**config.mk**
```make
export PLATFORM = asap7
export DESIGN_NAME = axis_block_packer
export DESIGN_NICKNAME = d
export VERILOG_FILES = /design/src/rtl/aes_pkg.sv /design/src/rtl/keep_check.sv /design/src/rtl/axis_block_packer.sv
export SDC_FILE = /design/constraint.sdc
export NUM_CORES = 1
export LEC_CHECK = 0
export BUFFER_PORTS_ARGS = -buffer_cell BUFx2_ASAP7_75t_R
export CELL_PAD_IN_SITES_DETAIL_PLACEMENT = 0
export CELL_PAD_IN_SITES_GLOBAL_PLACEMENT = 1
export CORE_MARGIN = 2.5
export CORE_UTILIZATION = 43
export CORNER = TC
export DETAILED_ROUTE_END_ITERATION = 10
export PLACE_DENSITY = 0.91
export SLEW_MARGIN = 5
export SYNTH_ARGS = -nofsm -noshare
export SYNTH_HDL_FRONTEND = slang
export SYNTH_SLANG_ARGS = --single-unit
```
**constraint.sdc**
```tcl
# times in ps, capacitances in fF
create_clock -name clk -period 280 [get_ports clk]
set_input_delay 42 -clock clk [delete_from_list [all_inputs] [get_ports clk]]
set_output_delay 42 -clock clk [all_outputs]
set_load 2 [all_outputs]
```
**src/rtl/aes_pkg.sv**
```systemverilog
// rtl/aes_pkg.sv - shared AES block types and packer state encoding
package aes_pkg;

  localparam int BLOCK_WIDTH = 128;
  localparam int BLOCK_BYTES = BLOCK_WIDTH / 8;

  typedef logic [BLOCK_WIDTH-1:0] block_t;
  typedef logic [BLOCK_BYTES-1:0] keep_t;

  typedef enum logic {
    FILL = 1'b0,
    OUT  = 1'b1
  } packer_state_t;

endpackage

```
**src/rtl/keep_check.sv**
```systemverilog
// rtl/keep_check.sv - flags byte-keep patterns that break the MSB-first contiguous rule
module keep_check #(
  parameter int KW = 4
) (
  input  logic [KW-1:0] i_tkeep,
  input  logic          i_tlast,
  output logic          o_err
);

  logic w_noncontig;
  logic w_partial;

  // A valid byte below an invalid one means a hole in the MSB-first run.
  always_comb begin
    w_noncontig = 1'b0;
    for (int j = 0; j < KW - 1; j++) begin
      if (i_tkeep[j] && !i_tkeep[j+1]) begin
        w_noncontig = 1'b1;
      end
    end
  end

  assign w_partial = !i_tlast && (i_tkeep != {KW{1'b1}});
  assign o_err     = w_noncontig | w_partial;

endmodule

```
**src/rtl/axis_block_packer.sv**
```systemverilog
// rtl/axis_block_packer.sv - packs narrow byte-stream words into AES-width blocks
module axis_block_packer
  import aes_pkg::*;
#(
  parameter int S_TDATA_WIDTH = 32,
  parameter int BLOCK_WIDTH   = aes_pkg::BLOCK_WIDTH
) (
  input  logic                       clk,
  input  logic                       rst_n,
  input  logic [S_TDATA_WIDTH-1:0]   s_axis_tdata,
  input  logic [S_TDATA_WIDTH/8-1:0] s_axis_tkeep,
  input  logic                       s_axis_tvalid,
  output logic                       s_axis_tready,
  input  logic                       s_axis_tlast,
  output logic [BLOCK_WIDTH-1:0]     m_axis_tdata,
  output logic [BLOCK_WIDTH/8-1:0]   m_axis_tkeep,
  output logic                       m_axis_tvalid,
  input  logic                       m_axis_tready,
  output logic                       m_axis_tlast,
  output logic                       err
);

  localparam int WORDS = BLOCK_WIDTH / S_TDATA_WIDTH;
  localparam int KW    = S_TDATA_WIDTH / 8;
  localparam int BB    = BLOCK_WIDTH / 8;
  localparam int IDX_W = (WORDS > 1) ? $clog2(WORDS) : 1;

  packer_state_t r_state, w_next_state;

  logic [IDX_W-1:0]         r_idx, w_idx_nxt, w_wr_idx;
  logic [BLOCK_WIDTH-1:0]   r_block, w_block_nxt;
  logic [BB-1:0]            r_keep, w_keep_nxt;
  logic                     r_last, w_last_nxt;
  logic                     r_err;
  logic [S_TDATA_WIDTH-1:0] w_word_masked;
  logic                     w_s_hs, w_m_hs, w_keep_err;

  keep_check #(
    .KW(KW)
  ) u_keep_check (
    .i_tkeep(s_axis_tkeep),
    .i_tlast(s_axis_tlast),
    .o_err  (w_keep_err)
  );

  assign w_s_hs = s_axis_tvalid & s_axis_tready;
  assign w_m_hs = m_axis_tvalid & m_axis_tready;

  always_comb begin
    w_word_masked = '0;
    for (int j = 0; j < KW; j++) begin
      w_word_masked[8*j +: 8] = s_axis_tkeep[j] ? s_axis_tdata[8*j +: 8] : 8'h00;
    end
  end

  always_ff @(posedge clk or negedge rst_n) begin
    if (!rst_n) begin
      r_state <= FILL;
    end else begin
      r_state <= w_next_state;
    end
  end

  // In OUT the input side only moves together with the output side, so a new
  // packet's first word can land in the same cycle the finished block leaves.
  always_comb begin
    w_next_state  = r_state;
    m_axis_tvalid = 1'b0;
    s_axis_tready = 1'b0;
    case (r_state)
      FILL: begin
        s_axis_tready = rst_n;
        if (w_s_hs && ((r_idx == IDX_W'(WORDS - 1)) || s_axis_tlast)) begin
          w_next_state = OUT;
        end
      end
      OUT: begin
        m_axis_tvalid = 1'b1;
        s_axis_tready = rst_n & m_axis_tready;
        if (w_m_hs) begin
          w_next_state = (w_s_hs && (s_axis_tlast || (WORDS == 1))) ? OUT : FILL;
        end
      end
      default: w_next_state = FILL;
    endcase
  end

  always_comb begin
    w_block_nxt = r_block;
    w_keep_nxt  = r_keep;
    w_idx_nxt   = r_idx;
    w_last_nxt  = r_last;
    w_wr_idx    = r_idx;
    if (w_m_hs) begin
      w_block_nxt = '0;
      w_keep_nxt  = '0;
      w_idx_nxt   = '0;
      w_last_nxt  = 1'b0;
      w_wr_idx    = '0;
    end
    if (w_s_hs) begin
      for (int i = 0; i < WORDS; i++) begin
        if (w_wr_idx == IDX_W'(i)) begin
          w_block_nxt[BLOCK_WIDTH-1-i*S_TDATA_WIDTH -: S_TDATA_WIDTH] = w_word_masked;
          w_keep_nxt[BB-1-i*KW -: KW] = s_axis_tkeep;
        end
      end
      w_idx_nxt  = w_wr_idx + IDX_W'(1);
      w_last_nxt = s_axis_tlast;
    end
  end

  always_ff @(posedge clk or negedge rst_n) begin
    if (!rst_n) begin
      r_idx   <= '0;
      r_block <= '0;
      r_keep  <= '0;
      r_last  <= 1'b0;
      r_err   <= 1'b0;
    end else begin
      r_idx   <= w_idx_nxt;
      r_block <= w_block_nxt;
      r_keep  <= w_keep_nxt;
      r_last  <= w_last_nxt;
      r_err   <= r_err | (w_s_hs & w_keep_err);
    end
  end

  assign m_axis_tdata = r_block;
  assign m_axis_tkeep = r_keep;
  assign m_axis_tlast = r_last;
  assign err          = r_err;

endmodule

```
==> results of run 1 <==
-- cells by family after synthesis --
| group | after synthesis | share of synthesized area (%) |
|---|---|---|
| AND/OR/NAND/NOR | 157 | 14.10 |
| buffers and inverters | 204 | 11.37 |
| AO/OA/AOI/OAI | 155 | 17.80 |
| flip-flops | 149 | 56.53 |
| XOR/XNOR | 1 | 0.1605 |
| other | 1 | 0.04378 |
-- registers in the layout, summed over array words and instances (netlist names) --
signal	count
err	1
m_axis_tdata	128
m_axis_tkeep	16
m_axis_tlast	1
r_idx	2
r_state	1
-- layer usage --
| layer | up-vias | wire length (µm) |
|---|---|---|
| M2 | 4293 | 952 |
| M5 | 0 | 98 |
| M6 | 0 | 0 |
| M3 | 621 | 1299 |
| M4 | 109 | 425 |
| M1 | 2803 | - |
| M7 | - | 0 |
-- stage by stage --
stage               cell area, µm²  instances
floorplan                    106.4        815
global placement             121.0       1082
detailed placement           121.0       1082
CTS                          131.8       1186
global route                 131.9       1187
finish                       131.9       1187
-- worst min path at each step --
stage	start	to	slack (ps)	cells past startpoint
6_report	s_axis_tdata[11]	m_axis_tdata[11]	6	4
5_1_grt	s_axis_tdata[28]	m_axis_tdata[28]	0.2	4
4_1_cts	rst_n	err	0.6	3
3_5_place_dp	rst_n	m_axis_tkeep[12]	48	1
3_3_place_gp	rst_n	err	47	1
2_1_floorplan	rst_n	err	21	0
-- what timing repair did --
| action | in CTS | in global routing |
|---|---|---|
| setup endpoints to repair | 1 | 0 |
| hold endpoints to repair | 137 | 7 |
| hold buffers | 71 | 1 |
| setup buffers | 1 | 0 |
-- cell usage in the layout (no fill, tap or decap), types with 3 or more instances in the layout --
cell type and n:
AND3x1 13, AND4x1 4, AO21x1 14, AO22x2 4, AO32x1 32, BUFx10 18
BUFx2 260, BUFx3 14, BUFx6f 8, DFFASRHQNx1 149, INVx1 150, INVx5 3
NAND2x1 35, OAI21x1 100, OR3x1 97, OR4x1 3, TIEHIx1 149
-- area by class of cell --
type / count / share of cell area, %
clock buffers: 21 / 3.051
clock inverters: 11 / 1.139
inverters: 152 / 5.129
multi-input cells: 313 / 24.28
flip-flops and latches: 149 / 42.82
well taps: 110 / 2.432
tie cells: 149 / 4.941
repair buffers: 282 / 16.20
-- worst min-delay path: stages --
cell and delay [ps]:
BUFx2 15, BUFx2 18, NAND2x1 19, OAI21x1 11
-- power by group through the flow --
stage | combinational (W) | clock, W | sequential, W
4_1_cts | 0.000797 | 0.000593 | 0.000779
3_3_place_gp | 0.000769 | 0 | 0.000790
6_report | 0.000788 | 0.000588 | 0.000779
2_1_floorplan | 0.000519 | 0 | 0.000773
3_5_place_dp | 0.000775 | 0 | 0.000791
5_1_grt | 0.000834 | 0.000612 | 0.000788
==> impl_metrics.json, run 1 <==
{
  "finalPower_w": 0.002156,
  "critical_path_class": "reg -> reg",
  "worstSetupEndpointType": "flip-flop",
  "leakage_nw": 96.44,
  "endpoint": "m_axis_tdata[112]",
  "post_drt_wl_per_cell_um": 2.339,
  "cp.depth": 5,
  "reg2reg_depth": 5,
  "rsz0062_at_grt": "no",
  "gp_congestion": 0.5486,
  "holdWs_ps": 6.125,
  "htree_levels": 4,
  "start_util_pct": 44.34,
  "globalRouteTotalUtil_pct": 8.091,
  "wl_um": 2776,
  "cts_made_buffers": 17,
  "syn_area_um2": 99.92,
  "fin_crit_sh_pct": 93.31,
  "grt_max_degree": 73,
  "rows": 55,
  "num_antenna_cells": 0,
  "arrival_ps": 325,
  "slowest_delay_ps": 59,
  "setup_viol_count_final": 0,
  "pwr_density_cell_nw_per_um2": 16350,
  "critical_path.cell_chain": "BUFx3 > INVx8 > AND2x4 > NOR2x2 > AO32x1",
  "ys_seq_elements": 149,
  "grt_pass1_vias": 7098,
  "yosysTopAreaCell": "DFFASRHQNx1",
  "busiest_layer": "M2",
  "internal_power_w": 0.001354,
  "die_y_um": 20.24,
  "synthCells": 667,
  "cts-resized-gates": 0,
  "fill_cells": 1180,
  "clk_latency_ps": 85,
  "p_sw_share_pct": 37.18,
  "clkTransAtPathRegs_ps": 16,
  "die-area_um2": 409.8,
  "worstSetupStartpoint": "r_state",
  "status": "finished clean",
  "vdd_drop_max_mv": 4.358,
  "combPwrFrac_pct": 36.6,
  "tightestPinTransition_ps": 240.6,
  "drive_gt1_share_pct": 30.64,
  "fin_setup_tns_ps": 0,
  "cts_tree": "done",
  "p_switching_w": 0.0008018,
  "crit_fanout": 36,
  "grt_pass1_wl_um": 4180,
  "startpoint_type": "flip-flop",
  "yosys-top-cells-count": "150 x INVx1, 149 x DFFASRHQNx1, 100 x OAI21x1",
  "pwr-share-seq_pct": 36.1,
  "r2r_setup_slack_ps": 19,
  "hold_viol": 0,
  "synth_area_leaders": "DFFASRHQNx1 57%, OAI21x1 12%, OR3x1 8.5%",
  "use_m4_pct": 4.739,
  "antenna_left": 0,
  "setup_ws_ps": 18.73,
  "cts_root_buffer": "BUFx4",
  "fmax_mhz": 3827,
  "die_w_um": 20.24,
  "grt_use_m3_pct": 15.45,
  "crit_family": "simple AND/OR/NAND/NOR gates",
  "p_clk_share_pct": 27.3,
  "layout.nets": 1105,
  "hold_path.class": "in -> reg",
  "io_pins": 189,
  "seq_area_frac_synth_pct": 56.53,
  "multi_input_area_um2": 32.03,
  "synth.top_cell.area_share_pct": 56.53,
  "slew_headroom_pct": 24.82,
  "utilization_pct": 58.54,
  "cp.buffers_inverters": 2,
  "vias": 7826,
  "pre_cts_slack_ps": 14.26,
  "syn_area_per_cell_um2": 0.1498,
  "core-area_um2": 225.3,
  "r2r-end": "m_axis_tdata[112]",
  "grt.m2_usage_pct": 17.49,
  "ff_latch_area_um2": 56.48,
  "cts_sinks": 149,
  "timing.rr.start": "r_state",
  "numPortBuffers": 188,
  "yosysMostFrequentCell": "INVx1",
  "dp_hpwl_um": 1967,
  "synth.distinct_cells": 26,
  "drv_slew": 0,
  "ys_warn_count": 1,
  "synth_ff_type": "DFFASRHQNx1",
  "async_flop_share_pct": 100.0,
  "min_period_ps": 261.3,
  "drtPass1Iterations": 4,
  "syn_to_final_growth_pct": 32.01,
  "skew_ps": 5.375,
  "drv_cap": 0,
  "cts.path.max_buffers": 2,
  "drtIter0Drc": 179,
  "viasPerCell": 6.593,
  "drc": 0,
  "slowest_stage": "DFFASRHQNx1",
  "crit_required_ps": 344,
  "overflow": 0
}
Note: power is estimated with default switching activity, not from simulation.
==> run 2, diff against run 1 <==
- PLACE_DENSITY: 0.91 -> 0.83
==> run 2 against run 1 <==
Compared with the run above:
- first-iteration DRC count grew 28%
- critical path depth shrank 2
- utilization grew 0.44 points
- worst hold slack worse by 1.4 ps
- global-route usage rose by 0.065 points
- critical endpoint is now s_axis_tready
- largest cell class unchanged
- largest power group unchanged
==> impl_metrics.json, run 2 (synthesis gave the netlist of run 1 again) <==
{
  "status": "finished clean",
  "viasPerCell": 6.516,
  "skew_ps": 4.610,
  "r2r_setup_slack_ps": 19,
  "gp_congestion": 0.5377,
  "drv_slew": 0,
  "cts.path.max_buffers": 2,
  "crit_required_ps": 238,
  "cts_tree": "done",
  "r2r-end": "m_axis_tdata[127]",
  "worstSetupEndpointType": "output pin",
  "layout_common_cells": "258 x BUFx2, 150 x INVx1, 149 x DFFASRHQNx1, 149 x TIEHIx1, 100 x OAI21x1",
  "hold_viol": 0,
  "timing.rr.start": "r_state",
  "fin_setup_tns_ps": 0,
  "crit_fanout": 8,
  "tightestPinTransition_ps": 116.5,
  "drv_cap": 0,
  "drive_gt1_share_pct": 30.90,
  "slew_headroom_pct": 63.61,
  "critical_path_class": "reg -> out",
  "rows": 55,
  "antenna_left": 0,
  "cts_made_buffers": 17,
  "drtIter0Drc": 229,
  "vias": 7760,
  "grt_pass1_wl_um": 4194,
  "clkTransAtPathRegs_ps": 17,
  "die_y_um": 20.24,
  "overflow": 0,
  "cts-resized-gates": 0,
  "cts_sinks": 149,
  "drtPass1Iterations": 3,
  "syn_to_final_growth_pct": 33.01,
  "vdd_drop_max_mv": 4.637,
  "worstHoldEndpoint": "r_state",
  "wl_um": 2796,
  "ff_latch_area_um2": 56.48,
  "multi_input_area_um2": 32.03,
  "cts_root_buffer": "BUFx4",
  "setup_viol_count_final": 0,
  "fill_cells": 1221,
  "dp_hpwl_um": 2012,
  "dpl.cell_count": 1086,
  "hp-start": "s_axis_tvalid",
  "rsz0062_at_grt": "no",
  "drc": 0,
  "hold_path.class": "in -> reg",
  "grt_pass1_vias": 7081,
  "slowest_stage": "DFFASRHQNx1",
  "fin_crit_sh_pct": 95.80,
  "htree_levels": 4,
  "leakage_nw": 98.31,
  "die-area_um2": 409.8,
  "reg2reg_depth": 6,
  "startpoint_type": "flip-flop",
  "layout.nets": 1109,
  "grt_max_degree": 139,
  "numPortBuffers": 188,
  "stdcell_count": 1191,
  "clk_latency_ps": 83,
  "die_w_um": 20.24,
  "io_pins": 189,
  "final_common_cell": "BUFx2",
  "start_util_pct": 44.34,
  "arrival_ps": 226,
  "post_drt_wl_per_cell_um": 2.348,
  "fmax_mhz": 3728,
  "largest_register_ffs": 128,
  "pwr_density_cell_nw_per_um2": 16200,
  "num_antenna_cells": 0,
  "holdPathStages": 4,
  "finalPower_w": 0.002153,
  "min_period_ps": 268.2,
  "core-area_um2": 225.3,
  "globalRouteTotalUtil_pct": 8.155,
  "slowest_delay_ps": 62,
  "critical_path.cell_chain": "BUFx3 > OA21x2 > BUFx2"
}
==> run 2: cell types whose count changed in the layout (fill, tap and decap cells not counted), moves of 2 or more <==
| cell | before | now |
|---|---|---|
| BUFx6f | 8 | 14 |
| BUFx2 | 260 | 258 |
| BUFx3 | 14 | 12 |
| INVx6 | 2 | 4 |
==> run 2: final cells by class <==
type / count / area share (%)
Tie cell: 149 / 4.904
Clock inverter: 14 / 1.415
Inverter: 152 / 5.090
Clock buffer: 18 / 2.688
Timing Repair Buffer: 286 / 16.88
Tap cell: 110 / 2.414
Sequential cell: 149 / 42.50
Multi-Input combinational cell: 313 / 24.10
==> run 2: worst max-delay path, delay by kind of cell (launching register included) <==
kind | cells | cell delay, ps
DFF | 1 | 62
buffers and inverters | 2 | 52
AOI/OAI and AO/OA | 1 | 28
==> run 2: worst max-delay path by stage <==
stage / from / to / slack, ps / cells after the start
after detailed placement: r_state / m_axis_tdata[127] / 22 / 5
final: r_state / s_axis_tready / 12 / 3
after global placement: r_state / m_axis_tdata[104] / 23 / 5
after floorplan: r_state / m_axis_tdata[86] / 41 / 7
after global routing: r_state / s_axis_tready / 3 / 3
after CTS: r_state / s_axis_tready / 11 / 3
==> run 2: per-layer routing <==
metal | global-route usage (%) | vias to the layer above | wire, µm
M7 | 0 | - | 0
M6 | 0 | 0 | 0
M5 | 2.027 | 0 | 107
M4 | 4.361 | 113 | 373
M3 | 15.91 | 559 | 1349
M2 | 17.66 | 4277 | 965
M1 | - | 2811 | -
==> run 2: where the power goes <==
group          leakage, nW  internal (W)  switching (W)  total (W)
clock                 7.17      0.000295       0.000285   0.000581
sequential            22.2      0.000695      0.0000837   0.000778
combinational         69.0      0.000350       0.000444   0.000794
==> run 2: repair_timing <==
| item | in CTS | in global routing |
|---|---|---|
| hold endpoints to repair | 144 | 0 |
| setup endpoints to repair | 1 | 0 |
| setup buffers | 1 | 0 |
| hold buffers | 71 | 0 |
==> run 2: stage by stage <==
step,hold WS [ps],area [µm²],utilization [%],setup WS [ps]
floorplan,20.84,106.4,-,41.49
global placement,56.79,121.7,54.03,23.24
detailed placement,57.67,121.7,54.03,22.38
CTS,2.129,132.5,58.78,10.59
global route,1.829,132.9,58.98,3.173
finish,4.705,132.9,58.98,11.77
==> run 3, diff against run 2 <==
--- a/config.mk
+++ b/config.mk
@@ -13,5 +13,5 @@
 export CORNER = TC
 export DETAILED_ROUTE_END_ITERATION = 10
-export PLACE_DENSITY = 0.83
+export PLACE_DENSITY = 0.86
 export SLEW_MARGIN = 5
 export SYNTH_ARGS = -nofsm -noshare
==> constraint.sdc (replaced) <==
# times in ps, capacitances in fF
create_clock -name clk -period 280 [get_ports clk]
set_input_delay 56 -clock clk [delete_from_list [all_inputs] [get_ports clk]]
set_output_delay 56 -clock clk [all_outputs]
set_load 2 [all_outputs]
==> run 3 against run 2 <==
Compared with the run above:
- critical path depth is the same
- clock power barely moved
- worst hold slack better by 6.5 ps
- via count shrank 2.2%
- clock skew grew 0.30 ps
- worst setup slack worse by 2.5 ps
- combinational power fell by 2%
- die area did not move
- routed wire length is 3.2% lower
- first-iteration DRC count increased by 4.8%
==> impl_metrics.json, run 3 (synthesis gave the netlist of run 1 again) <==
{
  "rows": 55,
  "drv_cap": 0,
  "fin_crit_sh_pct": 96.69,
  "rsz0062_at_grt": "no",
  "die_y_um": 20.24,
  "globalRouteTotalUtil_pct": 7.842,
  "overflow": 0,
  "htree_levels": 4,
  "cts_root_buffer": "BUFx4",
  "start_util_pct": 44.34,
  "grt_use_m3_pct": 14.02,
  "skew_ps": 4.915,
  "layout_common_cells": "222 x BUFx2, 150 x INVx1, 149 x DFFASRHQNx1, 149 x TIEHIx1, 100 x OAI21x1",
  "cts_tree": "done",
  "drtPass1Iterations": 4,
  "p_switching_w": 0.0007957,
  "wl_um": 2706,
  "slew_headroom_pct": 27.41,
  "crit_required_ps": 224,
  "io_pins": 189,
  "internal_power_w": 0.001345,
  "cts_sinks": 149,
  "cts_made_buffers": 17,
  "p_clk_share_pct": 27.2,
  "antenna_left": 0,
  "dp_hpwl_um": 1992,
  "grt.m2_usage_pct": 17.45,
  "startpoint_type": "flip-flop",
  "p_sw_share_pct": 37.16,
  "arrival_ps": 215,
  "drive_gt1_share_pct": 28.59,
  "holdWs_ps": 11.21,
  "min_period_ps": 270.7,
  "core-area_um2": 225.3,
  "vdd_drop_max_mv": 5.016,
  "clkTransAtPathRegs_ps": 16,
  "cts.path.max_buffers": 2,
  "viasPerCell": 6.567,
  "drtIter0Drc": 240,
  "setup_viol_count_final": 0,
  "drv_slew": 0,
  "busiest_layer": "M2",
  "vias": 7591,
  "drc": 0,
  "clk_latency_ps": 83,
  "critical_path_class": "reg -> out",
  "die-area_um2": 409.8,
  "post_drt_wl_per_cell_um": 2.341,
  "die_w_um": 20.24,
  "gp_congestion": 0.5562,
  "grt_max_degree": 100,
  "num_antenna_cells": 0,
  "combPwrFrac_pct": 36.4,
  "tightestPinTransition_ps": 232.3,
  "pwr_density_cell_nw_per_um2": 16490,
  "final_common_cell": "BUFx2",
  "layout.nets": 1074,
  "use_m4_pct": 5.165,
  "hold_path.class": "in -> reg",
  "worstSetupEndpointType": "output pin",
  "syn_to_final_growth_pct": 29.96,
  "fmax_mhz": 3694,
  "grt_pass1_vias": 6803,
  "hold_viol": 0,
  "status": "finished clean",
  "dpl_cell_area_um2": 121.6,
  "numPortBuffers": 188,
  "fill_cells": 1243,
  "holdPathStages": 3,
  "reg2reg_depth": 6,
  "pwr-share-seq_pct": 36.4,
  "grt_pass1_wl_um": 4045,
  "crit_fanout": 2,
  "stdcell_area_um2": 129.8,
  "leakage_nw": 94.97,
  "fin_setup_tns_ps": 0,
  "largest_register_ffs": 128
}
[run 3: final timing paths]
path / startpoint / to / slack (ps)
setup / recovery: r_state / s_axis_tready / 9
hold / removal: m_axis_tready / r_state / 11
setup reg to reg: r_state / m_axis_tdata[99] / 10
hold reg to reg: err / err / 57
max in group asynchronous: rst_n / m_axis_tdata[25] / 169
min in group asynchronous: rst_n / r_state / 19
[run 3: power groups by stage]
stage | logic [W] | registers (W) | clock network [W]
2_1_floorplan | 0.000519 | 0.000773 | 0
3_3_place_gp | 0.000774 | 0.000790 | 0
3_5_place_dp | 0.000779 | 0.000790 | 0
4_1_cts | 0.000793 | 0.000779 | 0.000585
5_1_grt | 0.000829 | 0.000788 | 0.000602
6_report | 0.000780 | 0.000779 | 0.000582
[run 3: critical path, stage by stage (launching register included)]
cell and delay (ps):
DFFASRHQNx1 62, BUFx3 24, OA21x2 25, BUFx3 20
[run 3: metal layers]
metal,routed length (µm),part of all wire (%),up-vias
M2,980,36,4217
M3,1195,44,537
M6,0,0,0
M7,0,0,-
M5,110,4.1,0
M1,-,-,2741
M4,419,15,96
[run 3: cell type report]
class	instances	area, µm²	area share, %
Clock buffer	20	3.922	3.020
Clock inverter	12	1.545	1.190
Inverter	152	6.765	5.210
Multi-Input combinational cell	313	32.03	24.67
Sequential cell	149	56.48	43.50
Tap cell	110	3.208	2.470
Tie cell	149	6.517	5.019
Timing Repair Buffer	251	19.38	14.92
[run 3: repair_timing]
item | CTS | global route
cloned | 0 | 0
hold endpoints to repair | 35 | 11
setup buffers | 2 | 0
setup endpoints to repair | 1 | 1
hold buffers | 35 | 1
gates resized for setup | 0 | 1
[run 3: through the flow]
step,power (W),instances,setup WS [ps],util (%)
after global placement,0.001564,1086,12.24,53.95
after floorplan,0.001292,815,41.49,-
after detailed placement,0.001570,1086,7.725,53.95
after global routing,0.002219,1156,1.997,57.63
after CTS,0.002156,1155,5.817,57.59
final,0.002141,1156,9.282,57.63
